<file path="config.mk">
export PLATFORM = asap7
export DESIGN_NAME = mem_port_arbiter
export DESIGN_NICKNAME = d
export VERILOG_FILES = /design/src/rtl/mem_port_arbiter.sv
export SDC_FILE = /design/constraint.sdc
export NUM_CORES = 1
export LEC_CHECK = 0
export BUFFER_PORTS_ARGS = -buffer_cell BUFx2_ASAP7_75t_R
export CAP_MARGIN = 5
export CORE_MARGIN = 2
export CORE_UTILIZATION = 40
export CORNER = TC
export CTS_BUF_LIST = BUFx16f_ASAP7_75t_R
export DETAILED_ROUTE_END_ITERATION = 16
export PLACE_DENSITY = 0.66
export SLEW_MARGIN = 20
export SYNTH_ARGS = -nofsm -noshare
export SYNTH_HDL_FRONTEND = slang
export SYNTH_SLANG_ARGS = --single-unit
</file>
<file path="constraint.sdc">
# times in ps, capacitances in fF
create_clock -name clk -period 490 [get_ports clk]
set_clock_uncertainty 20 [all_clocks]
set_input_delay 98 -clock clk [delete_from_list [all_inputs] [get_ports clk]]
set_output_delay 98 -clock clk [all_outputs]
set_load 1 [all_outputs]
</file>
<file path="src/rtl/mem_port_arbiter.sv">
// mem_port_arbiter
//   Shares one byte-wide, synchronous-read RAM between a 64-bit instruction
//   fetch port (I, read-only) and a 64-bit data port (D, read/write).
//   Requests are arbitrated round-robin. Each 64-bit access is split into
//   8 little-endian byte cycles. Every request is bounds-checked.
//
// Ports
//   clk, rst_n      : clock (rising edge), asynchronous active-low reset
//   i_req/i_addr    : fetch request (held until i_ack) and byte address
//   i_ack/i_rdata/i_err : one-cycle completion, read data (held), error flag
//   d_req/d_we/d_addr/d_wdata : data request, store select, address, store data
//   d_ack/d_rdata/d_err : one-cycle completion, load data (held), error flag
//   ram_en/ram_we/ram_addr/ram_wdata : byte RAM command
//   ram_rdata       : byte RAM read data, valid one cycle after a read
module mem_port_arbiter #(
  parameter int MEM_SIZE = 1024,
  parameter int ADDR_W   = 10
) (
  input  logic              clk,
  input  logic              rst_n,
  input  logic              i_req,
  input  logic [63:0]       i_addr,
  output logic              i_ack,
  output logic [63:0]       i_rdata,
  output logic              i_err,
  input  logic              d_req,
  input  logic              d_we,
  input  logic [63:0]       d_addr,
  input  logic [63:0]       d_wdata,
  output logic              d_ack,
  output logic [63:0]       d_rdata,
  output logic              d_err,
  output logic              ram_en,
  output logic              ram_we,
  output logic [ADDR_W-1:0] ram_addr,
  output logic [7:0]        ram_wdata,
  input  logic [7:0]        ram_rdata
);

  typedef enum logic [1:0] {IDLE, XFER, DRAIN, DONE} state_t;

  // Highest legal base address; comparing against it avoids computing addr+7.
  localparam logic [63:0] LAST_ADDR = 64'(MEM_SIZE - 8);

  state_t             state_reg, state_next;
  logic               owner_reg;        // 1 = D port, 0 = I port
  logic               last_grant_reg;   // 1 = D port, 0 = I port
  logic [ADDR_W-1:0]  base_reg;
  logic               we_reg;
  logic [63:0]        wdata_reg;
  logic               err_reg;
  logic [2:0]         k_reg;
  logic [63:0]        rbuf_reg;
  logic [63:0]        i_rdata_reg;
  logic [63:0]        d_rdata_reg;

  logic               grant;
  logic               grant_d;
  logic [63:0]        req_addr;
  logic               addr_bad;

  always_ff @(posedge clk or negedge rst_n) begin
    if (!rst_n) begin
      state_reg <= IDLE;
    end else begin
      state_reg <= state_next;
    end
  end

  always_comb begin
    state_next = state_reg;
    grant      = 1'b0;
    grant_d    = 1'b0;
    req_addr   = i_addr;
    addr_bad   = 1'b0;
    ram_en     = 1'b0;
    ram_we     = 1'b0;
    ram_addr   = base_reg + ADDR_W'(k_reg);
    ram_wdata  = wdata_reg[{k_reg, 3'b000} +: 8];
    i_ack      = 1'b0;
    d_ack      = 1'b0;
    i_err      = 1'b0;
    d_err      = 1'b0;

    case (state_reg)
      IDLE: begin
        grant = i_req | d_req;
        // On a tie the port that did not win last time is served.
        grant_d  = d_req & (~i_req | ~last_grant_reg);
        req_addr = grant_d ? d_addr : i_addr;
        addr_bad = req_addr > LAST_ADDR;
        if (grant) begin
          state_next = addr_bad ? DONE : XFER;
        end
      end
      XFER: begin
        ram_en = 1'b1;
        ram_we = we_reg;
        if (k_reg == 3'd7) begin
          state_next = we_reg ? DONE : DRAIN;
        end
      end
      DRAIN: begin
        state_next = DONE;
      end
      DONE: begin
        i_ack      = ~owner_reg;
        d_ack      = owner_reg;
        i_err      = ~owner_reg & err_reg;
        d_err      = owner_reg & err_reg;
        state_next = IDLE;
      end
      default: begin
        state_next = IDLE;
      end
    endcase
  end

  always_ff @(posedge clk or negedge rst_n) begin
    if (!rst_n) begin
      owner_reg      <= 1'b0;
      last_grant_reg <= 1'b0;
      base_reg       <= '0;
      we_reg         <= 1'b0;
      wdata_reg      <= '0;
      err_reg        <= 1'b0;
      k_reg          <= '0;
      rbuf_reg       <= '0;
      i_rdata_reg    <= '0;
      d_rdata_reg    <= '0;
    end else begin
      case (state_reg)
        IDLE: begin
          if (grant) begin
            owner_reg      <= grant_d;
            last_grant_reg <= grant_d;
            base_reg       <= req_addr[ADDR_W-1:0];
            we_reg         <= grant_d & d_we;
            wdata_reg      <= d_wdata;
            err_reg        <= addr_bad;
            k_reg          <= '0;
          end
        end
        XFER: begin
          k_reg <= k_reg + 3'd1;
          // The byte arriving now was issued in the previous XFER cycle.
          if (!we_reg && k_reg != 3'd0) begin
            rbuf_reg[{k_reg - 3'd1, 3'b000} +: 8] <= ram_rdata;
          end
        end
        DRAIN: begin
          // Byte 7 goes straight into the owner's result register so the
          // full word is already valid in the ack cycle that follows.
          if (owner_reg) begin
            d_rdata_reg <= {ram_rdata, rbuf_reg[55:0]};
          end else begin
            i_rdata_reg <= {ram_rdata, rbuf_reg[55:0]};
          end
        end
        default: begin
        end
      endcase
    end
  end

  assign i_rdata = i_rdata_reg;
  assign d_rdata = d_rdata_reg;

endmodule

</file>
Word-level counts from Yosys, hierarchy flattened --
Index checks and enable logic that the tools add are counted. Widths: inputs -> output; s select.
Operators by class: muxes and demuxes 17, reduce and logical (&&, ||, !) cells 11, bitwise operators 8, $lt $le $gt $ge 1, eq/ne operators 7, $add $sub $neg 4, shift operators 3
Operator list (number):
- $bwmux 64 | 1
- $gt 64x10->1 const B | 1
- $mux 64 | 1
- $shift 8x8->64 const A | 1
- $shiftx 64x7->8 | 1
- $shiftx 8x8->64 | 1
- $reduce_and 2->1 | 6
- $add 10x3->10 | 1
- $mux 1 | 9
- $neg 6->8 | 1
- $pmux 2 s4 | 1
- $mux 2 | 3
- $ne 2x2->1 const B | 3
- $pmux 3 s2 | 1
- $and 1x1->1 | 4
- $eq 2x2->1 const B | 2
- $add 3x1->3 const B | 1
- $eq 3x3->1 const B | 1
- $mux 3 | 1
- $reduce_bool 3->1 | 1
- $sub 3x1->3 const B | 1
- $eq 2x1->1 const B | 1
- $logic_not 2->1 | 1
- $not 1->1 | 2
- 4 further kinds | 5
Storage, ports and cells: bits in registers 274, bits of input ports 205

Longest topological paths before layout --
Gate-level depths: netlist of run 1.
word-level depth 8, gate-level depth with buffers 10, mapped depth without buffers 8

Worst setup path before layout of run 1 --
Ideal clock, no wire load.
kind flip-flop to output port, start reg k_reg[0], end out ram_addr[9], cell stages (with the launch flop) 11, slack 2.9 ps, buffers on the path 2, data required time 372.0 ps, data arrival time 369.1 ps, cells stage by stage DFFASRHQNx1 BUFx2 BUFx2 NOR2x1 FAx1 INVx1 FAx1 OR3x1 OR3x1 OR3x1 XOR2x2
On the way: longest elaborated chain between the ends 1
Ends and longest elaborated chain:
- start, declared | RTL line 52 | logic [2:0] k_reg;
- start signal, assigned | RTL line 145 | k_reg <= k_reg + 3'd1;
- $add 10x3->10 | RTL line 78 | ram_addr = base_reg + ADDR_W'(k_reg);
- end, declared | RTL line 35 | output logic [ADDR_W-1:0] ram_addr,
Every way passes these cells.

Worst setup path in the final report of run 1 --
start reg base_reg[0], end out ram_addr[9]
On the way: longest elaborated chain between the ends 1
Ends and longest elaborated chain:
- start, declared | RTL line 48 | logic [ADDR_W-1:0] base_reg;
- start signal, assigned | RTL line 137 | base_reg <= req_addr[ADDR_W-1:0];
- $add 10x3->10 | RTL line 78
Every way passes these cells.

==> metrics.md, run 1 <==
| Metric | Value |
|---|---|
| Worst setup EP type | primary output |
| Clk buf depth | 3 |
| Tcrit/Tclk final | 101% |
| Dpl hpwl | 3.66 mm |
| IO Pins | 357 |
| Htree depth | 1 |
| Clk Latency, worst-skew pair | 70 ps |
| Die width | 25.3 um |
| Synthesized-area fraction occupied by adder cells | 0.225% |
| First-pass GRT wire length | 7.09 mm |
| Main synth FF type | DFFASRHQNx1 |
| Slew HR | 40.1% |
| FP Rows | 78 |
| Flops & latches, synth | 266 |
| Max-cap viol count | 0 |
| Final nets | 2011 |
| Die Span Y | 25.3 um |
| Main combinational cell family by area after synthesis | compound AO/OA/AOI/OAI gates |
| DRT Wirelength | 4.73 mm |
| Library cells used by synthesis | 30 |
| Ys async rst share | 100% |
| Final worst-path setup slack | -3.02 ps |
| Synth warn | 1 |
| Share of cells above drive strength 1 | 36.6% |
| Top cells by count, synth | DFFASRHQNx1 (266), NAND2x1 (174), OA21x2 (165), INVx1 (157), AO21x1 (113) |
| Synth Instances | 1211 |
| Status | finished, violations left |
| DRC Markers | 0 |
| Initial Util | 40.7% |
| Req. time, crit path | 372 ps |
| Hold Path Class | primary input to asynchronous set/reset pin |
| Synth top area share | 55.5% |
| Pin count of the biggest net entering global routing | 135 |
| Area fraction in compound gates after synthesis | 18.4% |
| Least-Margin Pin Slew | 192 ps |
| Total design power | 3.31 mW |
| Register area | 101 um^2 |
| Pwr dens | 14500 mW/mm^2 |
| Sequential area share after synthesis | 55.5% |
| Crit Path Category | register to primary output |
| CORE AREA | 447 um^2 |
| Xor/xnor share of the synthesized area | 0.529% |
| GRT Total Usage | 8.60% |
| Fmax | 2.03 GHz |
| Min Clock Period, post-route | 493 ps |
| P&R area growth vs syn | 25.6% |
| Pre-CTS WS | 27.7 ps |
| Peak VDD IR | 5.95 mV |
| RSZ-0062 raised after global routing | yes |
| Final Hold Fails | 0 |
| Area leader, netlist | DFFASRHQNx1 |
| Hold_buf cts | 0 |
| DIE AREA | 641 um^2 |
| Syn Std Cell Area | 182 um^2 |
| Multi-input gate area | 68.0 um^2 |
| Clock-pin slew on the worst setup and hold paths | 16 ps |
| # port buffers | 356 |
| Violated checks | negative setup slack |
| Total CTS buffers | 16 |
| Clk sink count | 266 |
| Synth area leaders | DFFASRHQNx1 (55%), OA21x2 (9.3%), NAND2x1 (8.4%) |
| Vias per cell | 6.71 |
| Simple-gate portion of the synthesized area | 18.2% |
| Gr ovfl total | 0 |
| DR WL/cell | 2.40 um |
| ANT cells | 0 |
| Most numerous cell in the Yosys netlist | DFFASRHQNx1 |
| CTS tree | built |
| FILL cells | 2318 |
| DRT iter0 DRCs | 365 |
| Vias in the first global route | 12100 |
| Syn avg cell area | 0.150 um^2 |
| Via count | 13200 |
| Setup violations, final | 1 |
| Pins Over Slew Limit | 0 |
| CP arrival | 375 ps |
| GP Congestion | 0.595 |
| Type of origin of the critical path | register |
| Antenna Nets Post-Route | 0 |
| Root Buffer | BUFx16f |
| Leakage | 151 nW |
| First-pass iteration count of the detailed router | 4 |
| Crit path max fanout | 2 |
## worst max-delay path: stages (launching register included)
cell         delay [ps]
DFFASRHQNx1          65
NOR2x1               19
FAx1                 19
INVx1                17
FAx1                 24
OR3x1                39
OR3x1                34
OR3x1                34
XOR2x2               34
BUFx3                17
## final timing paths
check	start	to	slack (ps)	cells past startpoint
worst min register to register	base_reg[2]	base_reg[2]	38	1
max in group asynchronous	rst_n	d_rdata[53]	240	3
worst min-delay path	rst_n	d_rdata[18]	17	1
worst max-delay path	base_reg[0]	ram_addr[9]	-3	9
min in group clk	d_wdata[42]	wdata_reg[42]	27	2
worst max register to register	state_reg[0]	wdata_reg[17]	96	5
## power breakdown
group / leakage [nW] / switching, mW / internal (mW)
sequential: 47.3 / 0.219 / 1.12
clock: 9.26 / 0.225 / 0.245
combinational: 94.4 / 0.708 / 0.799
total: 151 / 1.15 / 2.16
## what timing repair did
action | 4_1_cts | 5_1_grt
endpoints found under the setup margin | 7 | 3
gates resized for setup | 4 | 2
endpoints found under the hold margin | 0 | 0
pin swaps | 6 | 3
setup buffers | 5 | 0
## cells by family after synthesis
kind of cell	after synthesis
AOI/OAI and AO/OA	331
adders and majority gates	2
xor gates and xnor gates	6
and+or+nand+nor	368
buffers and inverters	237
DFF	266
other	1
## placed cells by master (no fill, tap or decap)
master          n
OAI22x1         3
XNOR2x2         1
BUFx16f        17
AND2x2         37
AND3x1         12
BUFx6f          8
AOI21x1        13
OA22x2          7
OAI21x1         5
CKINVDCx6p67    1
BUFx10          2
OA211x2        18
OR2x2           5
INVx1         158
OA222x2         6
AND5x1          4
AO21x1        113
BUFx24          1
BUFx8           1
BUFx3          24
OR3x1          11
TIEHIx1       266
BUFx2         352
XOR2x2          5
INVx2           8
FAx1            2
AO32x1          1
DFFASRHQNx1   266
NAND2x1       173
OR4x1          28
NOR2x1         86
OR5x1           9
OR4x2           2
OA21x2        165
NAND2x2         1
INVx3           2
## metal layers
metal / vias up / wire length [um] / part of all wire, % / track usage [%]
M2: 7222 / 1700 / 36 / 18.9
M1: 4819 / - / - / -
M6: 4 / 0 / 0 / 0
M4: 243 / 614 / 13 / 4.09
M7: - / 0 / 0 / 0
M3: 917 / 2140 / 45 / 16.7
M5: 4 / 283 / 6.0 / 2.77
## layout make-up
type	count	area share, %
timing repair buffer	388	13.1
inverter	159	3.08
tap	156	1.99
sequential	266	44.2
multi-input combinational	707	29.8
clock inverter	10	0.364
tie	266	5.10
clock buffer	17	2.39
## metrics by stage
stage          util, %  instance area, um^2  setup TNS, ps  hold slack (ps)  instances
3_5_place_dp      49.5                  221              0             38.7       1936
5_1_grt           51.1                  228          -29.9             17.4       1969
2_1_floorplan        -                  193              0             36.0       1476
4_1_cts           51.0                  228          -11.0             20.7       1968
6_report          51.1                  228          -3.02             17.1       1969
3_3_place_gp      49.5                  221              0             37.5       1936
Power figures use the tool's default switching activity.
==> inputs of run 2 (changes only) <==
--- a/config.mk
+++ b/config.mk
@@ -14,5 +14,4 @@
 export DETAILED_ROUTE_END_ITERATION = 16
 export PLACE_DENSITY = 0.66
-export SLEW_MARGIN = 20
 export SYNTH_ARGS = -nofsm -noshare
 export SYNTH_HDL_FRONTEND = slang
==> constraint.sdc (replaced) <==
# times in ps, capacitances in fF
create_clock -name clk -period 490 [get_ports clk]
set_clock_uncertainty 20 [all_clocks]
set_input_delay 49 -clock clk [delete_from_list [all_inputs] [get_ports clk]]
set_output_delay 49 -clock clk [all_outputs]
set_load 1 [all_outputs]
==> metrics.md, run 2 (synthesized netlist as in run 1, its figures left out) <==
| Metric | Value |
|---|---|
| Status | complete, no violations |
| Final Hold Fails | 0 (unchanged) |
| Slew HR | 22.4% (-18 points) |
| Setup TNS | 0 ps (+3.02 ps) |
| Vias in the first global route | 12900 (+6.9%) |
| Htree depth | 1 (unchanged) |
| Switch Pwr | 1.15 mW (about the same) |
| Clk sink count | 266 (unchanged) |
| Setup violations, final | 0 (-1) |
| Initial Util | 40.7% (unchanged) |
| WP depth | 7 (-2) |
| Sequential power share | 40.0% (-0.4 points) |
| Clk buf depth | 3 (unchanged) |
| Hold Path Class | primary input to register |
| Final nets | 2153 (+7.1%) |
| Die width | 25.3 um (unchanged) |
| Leakage | 159 nW (+5.7%) |
| Crit path max fanout | 19 (+17) |
| Pin count of the biggest net entering global routing | 93 (-31%) |
| Total CTS buffers | 16 (unchanged) |
| Peak VDD IR | 5.84 mV (-1.8%) |
| Slowest stage cell, crit path | NAND2x1 |
| Post-layout util | 53.2% (+2.1 points) |
| CTS tree | built |
| DIE AREA | 641 um^2 (unchanged) |
| Antenna Nets Post-Route | 0 (unchanged) |
| Vias per cell | 6.54 (-2.5%) |
| Crit Path Category | register to primary output |
| DRC Markers | 0 (unchanged) |
| DP Cell Count | 1928 (-0.41%) |
| Root Buffer | BUFx16f |
| Fmax | 2.12 GHz (+4.4%) |
| First-pass iteration count of the detailed router | 4 (unchanged) |
| Critical path's largest stage delay | 65 ps (about the same) |
| Least-Margin Pin Slew | 248 ps (+56.8 ps) |
| Placement-stage cell area | 220 um^2 (-0.29%) |
| Clk network pwr share | 14.0% (-0.2 points) |
| DR WL/cell | 2.27 um (-5.5%) |
| Internal Power | 2.18 mW (+0.74%) |
| Min Clock Period, post-route | 472 ps (-20.9 ps) |
| Pre-CTS WS | 58.4 ps (+30.7 ps) |
| Worst r2r path cells | 6 (+1) |
| CP arrival | 403 ps (+28 ps) |
| Tcrit/Tclk final | 96.3% (-4.3 points) |
| Pwr dens | 14000 mW/mm^2 (-3.6%) |
| Total design power | 3.33 mW (+0.46%) |
| GRT Total Usage | 8.75% (+0.14 points) |
| Dpl hpwl | 3.60 mm (-1.7%) |
| Max-cap viol count | 0 (unchanged) |
| # port buffers | 356 (unchanged) |
| ANT cells | 0 (unchanged) |
| GP Congestion | 0.594 (-0.22%) |
| CORE AREA | 447 um^2 (unchanged) |
| Hold Path Stages | 2 |
| Gr ovfl total | 0 (unchanged) |
| DRT Wirelength | 4.79 mm (+1.3%) |
| Clock-pin slew on the worst setup and hold paths | 19 ps (+3 ps) |
| Sw frac | 34.5% (-0.18 points) |
| P&R area growth vs syn | 30.8% |
| First-pass GRT wire length | 7.27 mm (+2.5%) |
| Pins Over Slew Limit | 0 (unchanged) |
| Largest delay share family, worst path | buffers and inverters |
| IO Pins | 357 (unchanged) |
| Clk Latency, worst-skew pair | 69 ps (about the same) |
| Share of cells above drive strength 1 | 41.0% (+4.4 points) |
| Via count | 13800 (+4.4%) |
| Req. time, crit path | 421 ps (+49 ps) |
| Final worst-path setup slack | 17.9 ps (+20.9 ps) |
| RSZ-0062 raised after global routing | no |
| Combinational group share of total power | 46.0% (+0.5 points) |
| Fin Hold WS | 2.36 ps (-14.7 ps) |
| Cell Chain, Critical Path | BUFx3 > INVx1 > NAND2x1 > OA222x2 > AND2x2 > AOI21x1 > BUFx2 |
| DRT iter0 DRCs | 340 (-6.8%) |
| Final cell count without fillers | 2109 (+7.1%) |
| Most frequent cells in the layout | BUFx2 (505), DFFASRHQNx1 (266), TIEHIx1 (266), NAND2x1 (174), OA21x2 (165) |
| Worst setup EP type | primary output |
| FP Rows | 78 (unchanged) |
| Commonest non-fill, non-tap cell in the layout | BUFx2 |
| CP bufs+invs | 3 (+1) |
| Post-route cell area | 238 um^2 (+4.2%) |
| Die Span Y | 25.3 um (unchanged) |
| Type of origin of the critical path | register |
run 2: changes by cell type in the layout (fill, tap and decap cells not counted), sizes merged:
cell	delta
CKINVDC	-1
INV	-1
BUF	+142
run 2: per-layer routing:
layer  vias up  global-route usage [%]  wire (um)
M1        5101                       -          -
M2        7556                    19.4       1730
M3         900                    17.4       2230
M4         231                    3.55        576
M5           4                    2.60        265
M6           4                       0          0
M7           -                       0          0
run 2: worst register-to-register path, stage delays in order (launching register included):
cell and delay [ps]:
DFFASRHQNx1 64, BUFx3 42, INVx1 54, NAND2x1 48
OR4x1 99, NAND2x1 32, OA21x2 25
run 2: worst paths after layout:
kind	start	end	slack (ps)
min in group asynchronous	rst_n	rbuf_reg[21]	14
min	ram_rdata[4]	rbuf_reg[36]	2
max	k_reg[0]	ram_wdata[5]	18
min reg2reg	base_reg[2]	base_reg[2]	38
max in group asynchronous	rst_n	wdata_reg[49]	350
max reg2reg	k_reg[0]	rbuf_reg[2]	84
run 2: power by group through the flow:
| stage | clock network, mW | logic, mW | registers (mW) |
|---|---|---|---|
| global placement | 0 | 1.49 | 1.35 |
| global route | 0.489 | 1.62 | 1.35 |
| floorplan | 0 | 1.12 | 1.31 |
| finish | 0.466 | 1.53 | 1.33 |
| detailed placement | 0 | 1.50 | 1.35 |
| CTS | 0.471 | 1.54 | 1.34 |
run 2: cell type report:
cell class	count	area (um^2)
Fill cell	2292	209
Sequential cell	266	101
Multi-Input combinational cell	707	68.0
Timing Repair Buffer	530	39.9
Tie cell	266	11.6
Inverter	159	7.01
Clock buffer	17	5.45
Tap cell	156	4.55
Clock inverter	8	0.452
run 2: timing repair:
| item | CTS | global route |
|---|---|---|
| setup buffers | 2 | 3 |
| cloned | 0 | 0 |
| hold buffers | 150 | 1 |
| pin swaps | 0 | 2 |
| endpoints found under the setup margin | 2 | 1 |
| hold endpoints to repair | 148 | 3 |
==> inputs of run 3 (changes only) <==
CORE_UTILIZATION = 50   (was 40)
PLACE_DENSITY = 0.76   (was 0.66)
REMOVE_ABC_BUFFERS = 1   (was default)
clock period = 600 ps   (was 490 ps; I/O delays follow)
==> metrics.md, run 3 (synthesized netlist as in run 1, its figures left out) <==
| Metric | Value |
|---|---|
| Status | complete, no violations |
| Via count | 13400 (-3.0%) |
| Type of origin of the critical path | register |
| Pwr dens | 11700 mW/mm^2 (-16%) |
| Clock-pin slew on the worst setup and hold paths | 16 ps (-3 ps) |
| Hold_sp | d_wdata[49] |
| DIE AREA | 532 um^2 (-17%) |
| Reg-to-Reg Start | state_reg[1] |
| Req. time, crit path | 520 ps (+99 ps) |
| First-pass GRT wire length | 6.93 mm (-4.7%) |
| Final nets | 2054 (-4.6%) |
| Root Buffer | BUFx16f |
| Gr ovfl total | 0 (unchanged) |
| Slowest stage cell, crit path | DFFASRHQNx1 |
| GP Congestion | 0.581 (-2.1%) |
| CTS tree | built |
| Worst r2r path cells | 6 (unchanged) |
| Total design power | 2.69 mW (-19%) |
| CP arrival | 449 ps (+46 ps) |
| GRT Total Usage | 10.0% (+1.3 points) |
| RSZ-0062 raised after global routing | no |
| Register area | 101 um^2 (unchanged) |
| Dpl hpwl | 3.40 mm (-5.6%) |
| Final Hold Fails | 0 (unchanged) |
| Multi-input gate area | 68.0 um^2 (unchanged) |
| DR WL/cell | 2.29 um (+0.92%) |
| Post-route cell area | 230 um^2 (-3.2%) |
| Share of cells above drive strength 1 | 37.9% (-3.1 points) |
| DRT iter0 DRCs | 308 (-9.4%) |
| Post-layout util | 64.1% (+11 points) |
| Critical path's largest stage delay | 69 ps (+4 ps) |
| DRC Markers | 0 (unchanged) |
| CP bufs+invs | 3 (unchanged) |
| R2r setup slk | 169 ps (+84 ps) |
| # port buffers | 356 (unchanged) |
| Slew HR | 28.3% (+5.9 points) |
| Pin count of the biggest net entering global routing | 140 (+51%) |
| Worst flop-to-flop path endpoint | d_rdata[60] |
| Tcrit/Tclk final | 88.2% |
| Least-Margin Pin Slew | 229 ps (-19.0 ps) |
| Cell Chain, Critical Path | INVx3 > FAx1 > INVx1 > FAx1 > OR3x1 > OR3x1 > OR3x1 > XOR2x2 > BUFx2 |
| Max-cap viol count | 0 (unchanged) |
| Total CTS buffers | 16 (unchanged) |
| ANT cells | 0 (unchanged) |
| Largest delay share family, worst path | simple AND/OR/NAND/NOR gates |
| Fmax | 1.89 GHz |
| First-pass iteration count of the detailed router | 4 (unchanged) |
| Vias in the first global route | 12200 (-5.3%) |
| Post-CTS setup buffer count | 0 (-2) |
| Setup violations, final | 0 (unchanged) |
| Hold Path Stages | 3 (+1) |
| Clk sink count | 266 (unchanged) |
| Leakage | 152 nW (-4.9%) |
| Hold Path Class | primary input to register |
| Pins Over Slew Limit | 0 (unchanged) |
| P&R area growth vs syn | 26.6% |
| Pre-CTS WS | 150 ps (+91.7 ps) |
| Vias per cell | 6.70 (+2.5%) |
| WHS Endpoint | wdata_reg[49] |
| Post-CTS sizing | 0 |
| Die width | 23.1 um (-8.9%) |
| FILL cells | 1847 (-19%) |
| Placement-stage cell area | 219 um^2 (-0.66%) |
| CORE AREA | 359 um^2 (-20%) |
| Die Span Y | 23.1 um (-8.9%) |
| Most used cell, CP | OR3x1 |
| Peak VDD IR | 3.19 mV (-45%) |
| Final worst-path setup slack | 71.1 ps (+53.2 ps) |
| FP Rows | 70 (-10%) |
| Fin Hold WS | 3.63 ps (+1.27 ps) |
| Crit path max fanout | 17 (-2) |
| Clk buf depth | 3 (unchanged) |
| Worst setup EP type | primary output |
| Antenna Nets Post-Route | 0 (unchanged) |
| Most frequent cells in the layout | BUFx2 (417), DFFASRHQNx1 (266), TIEHIx1 (266), NAND2x1 (174), OA21x2 (165) |
| Clk Latency, worst-skew pair | 69 ps (about the same) |
| Htree depth | 1 (unchanged) |
| Initial Util | 50.6% (+9.9 points) |
| IO Pins | 357 (unchanged) |
| Min Clock Period, post-route | 529 ps |
| DRT Wirelength | 4.58 mm (-4.5%) |
| Commonest non-fill, non-tap cell in the layout | BUFx2 |
| Crit Path Category | register to primary output |
==> run 3: changes by cell type in the layout (fill, tap and decap cells not counted), sizes merged <==
cell	delta
CKINVDC	+1
BUF	-99
INV	+1
==> run 3: how the worst max path moves through the flow <==
stage,cells past startpoint,to,start,slack (ps)
5_1_grt,9,ram_addr[9],k_reg[1],57
2_1_floorplan,4,d_rdata[57],state_reg[1],-55
3_3_place_gp,9,ram_addr[9],k_reg[1],158
4_1_cts,9,ram_addr[9],k_reg[1],70
3_5_place_dp,9,ram_addr[9],k_reg[1],150
6_report,9,ram_addr[9],k_reg[1],71
==> run 3: final cells by class <==
| type | instances | area share [%] |
|---|---|---|
| clock buffer | 17 | 2.37 |
| tie | 266 | 5.05 |
| sequential | 266 | 43.8 |
| multi-input combinational | 707 | 29.5 |
| inverter | 159 | 3.05 |
| tap | 140 | 1.77 |
| timing repair buffer | 431 | 14.1 |
| clock inverter | 10 | 0.393 |
==> run 3: stage by stage <==
step           cells  TNS [ps]
3_3_place_gp    1906         0
2_1_floorplan   1398     -6437
5_1_grt         1996         0
6_report        1996         0
3_5_place_dp    1906         0
4_1_cts         1995         0
==> run 3: repair_timing <==
| action | in CTS | in global routing |
|---|---|---|
| hold buffers | 62 | 0 |
| hold endpoints to repair | 75 | 0 |
| setup endpoints to repair | 0 | 0 |
==> run 3: per-layer routing <==
layer  part of all wire (%)  global-route usage [%]  wire length, um  vias up
M1                        -                       -                -     4905
M3                       46                    19.3             2110     1064
M7                        0                       0                0        -
M6                        0                       0                0        0
M4                       14                    4.58              663      215
M2                       34                    22.5             1560     7198
M5                      5.3                    2.87              243        0
==> run 3: worst min-delay path, delay by kind of cell <==
kind                   cells  cell delay [ps]
AOI/OAI and AO/OA          1               17
and+or+nand+nor            1               14
buffers and inverters      1               16
==> run 3: power by group <==
| group | total [mW] | leakage, nW | internal [mW] | switching, mW |
|---|---|---|---|---|
| registers | 1.09 | 47.3 | 0.913 | 0.178 |
| clock network | 0.388 | 9.40 | 0.201 | 0.187 |
| logic | 1.21 | 95.0 | 0.645 | 0.570 |
| total | 2.69 | 152 | 1.76 | 0.935 |
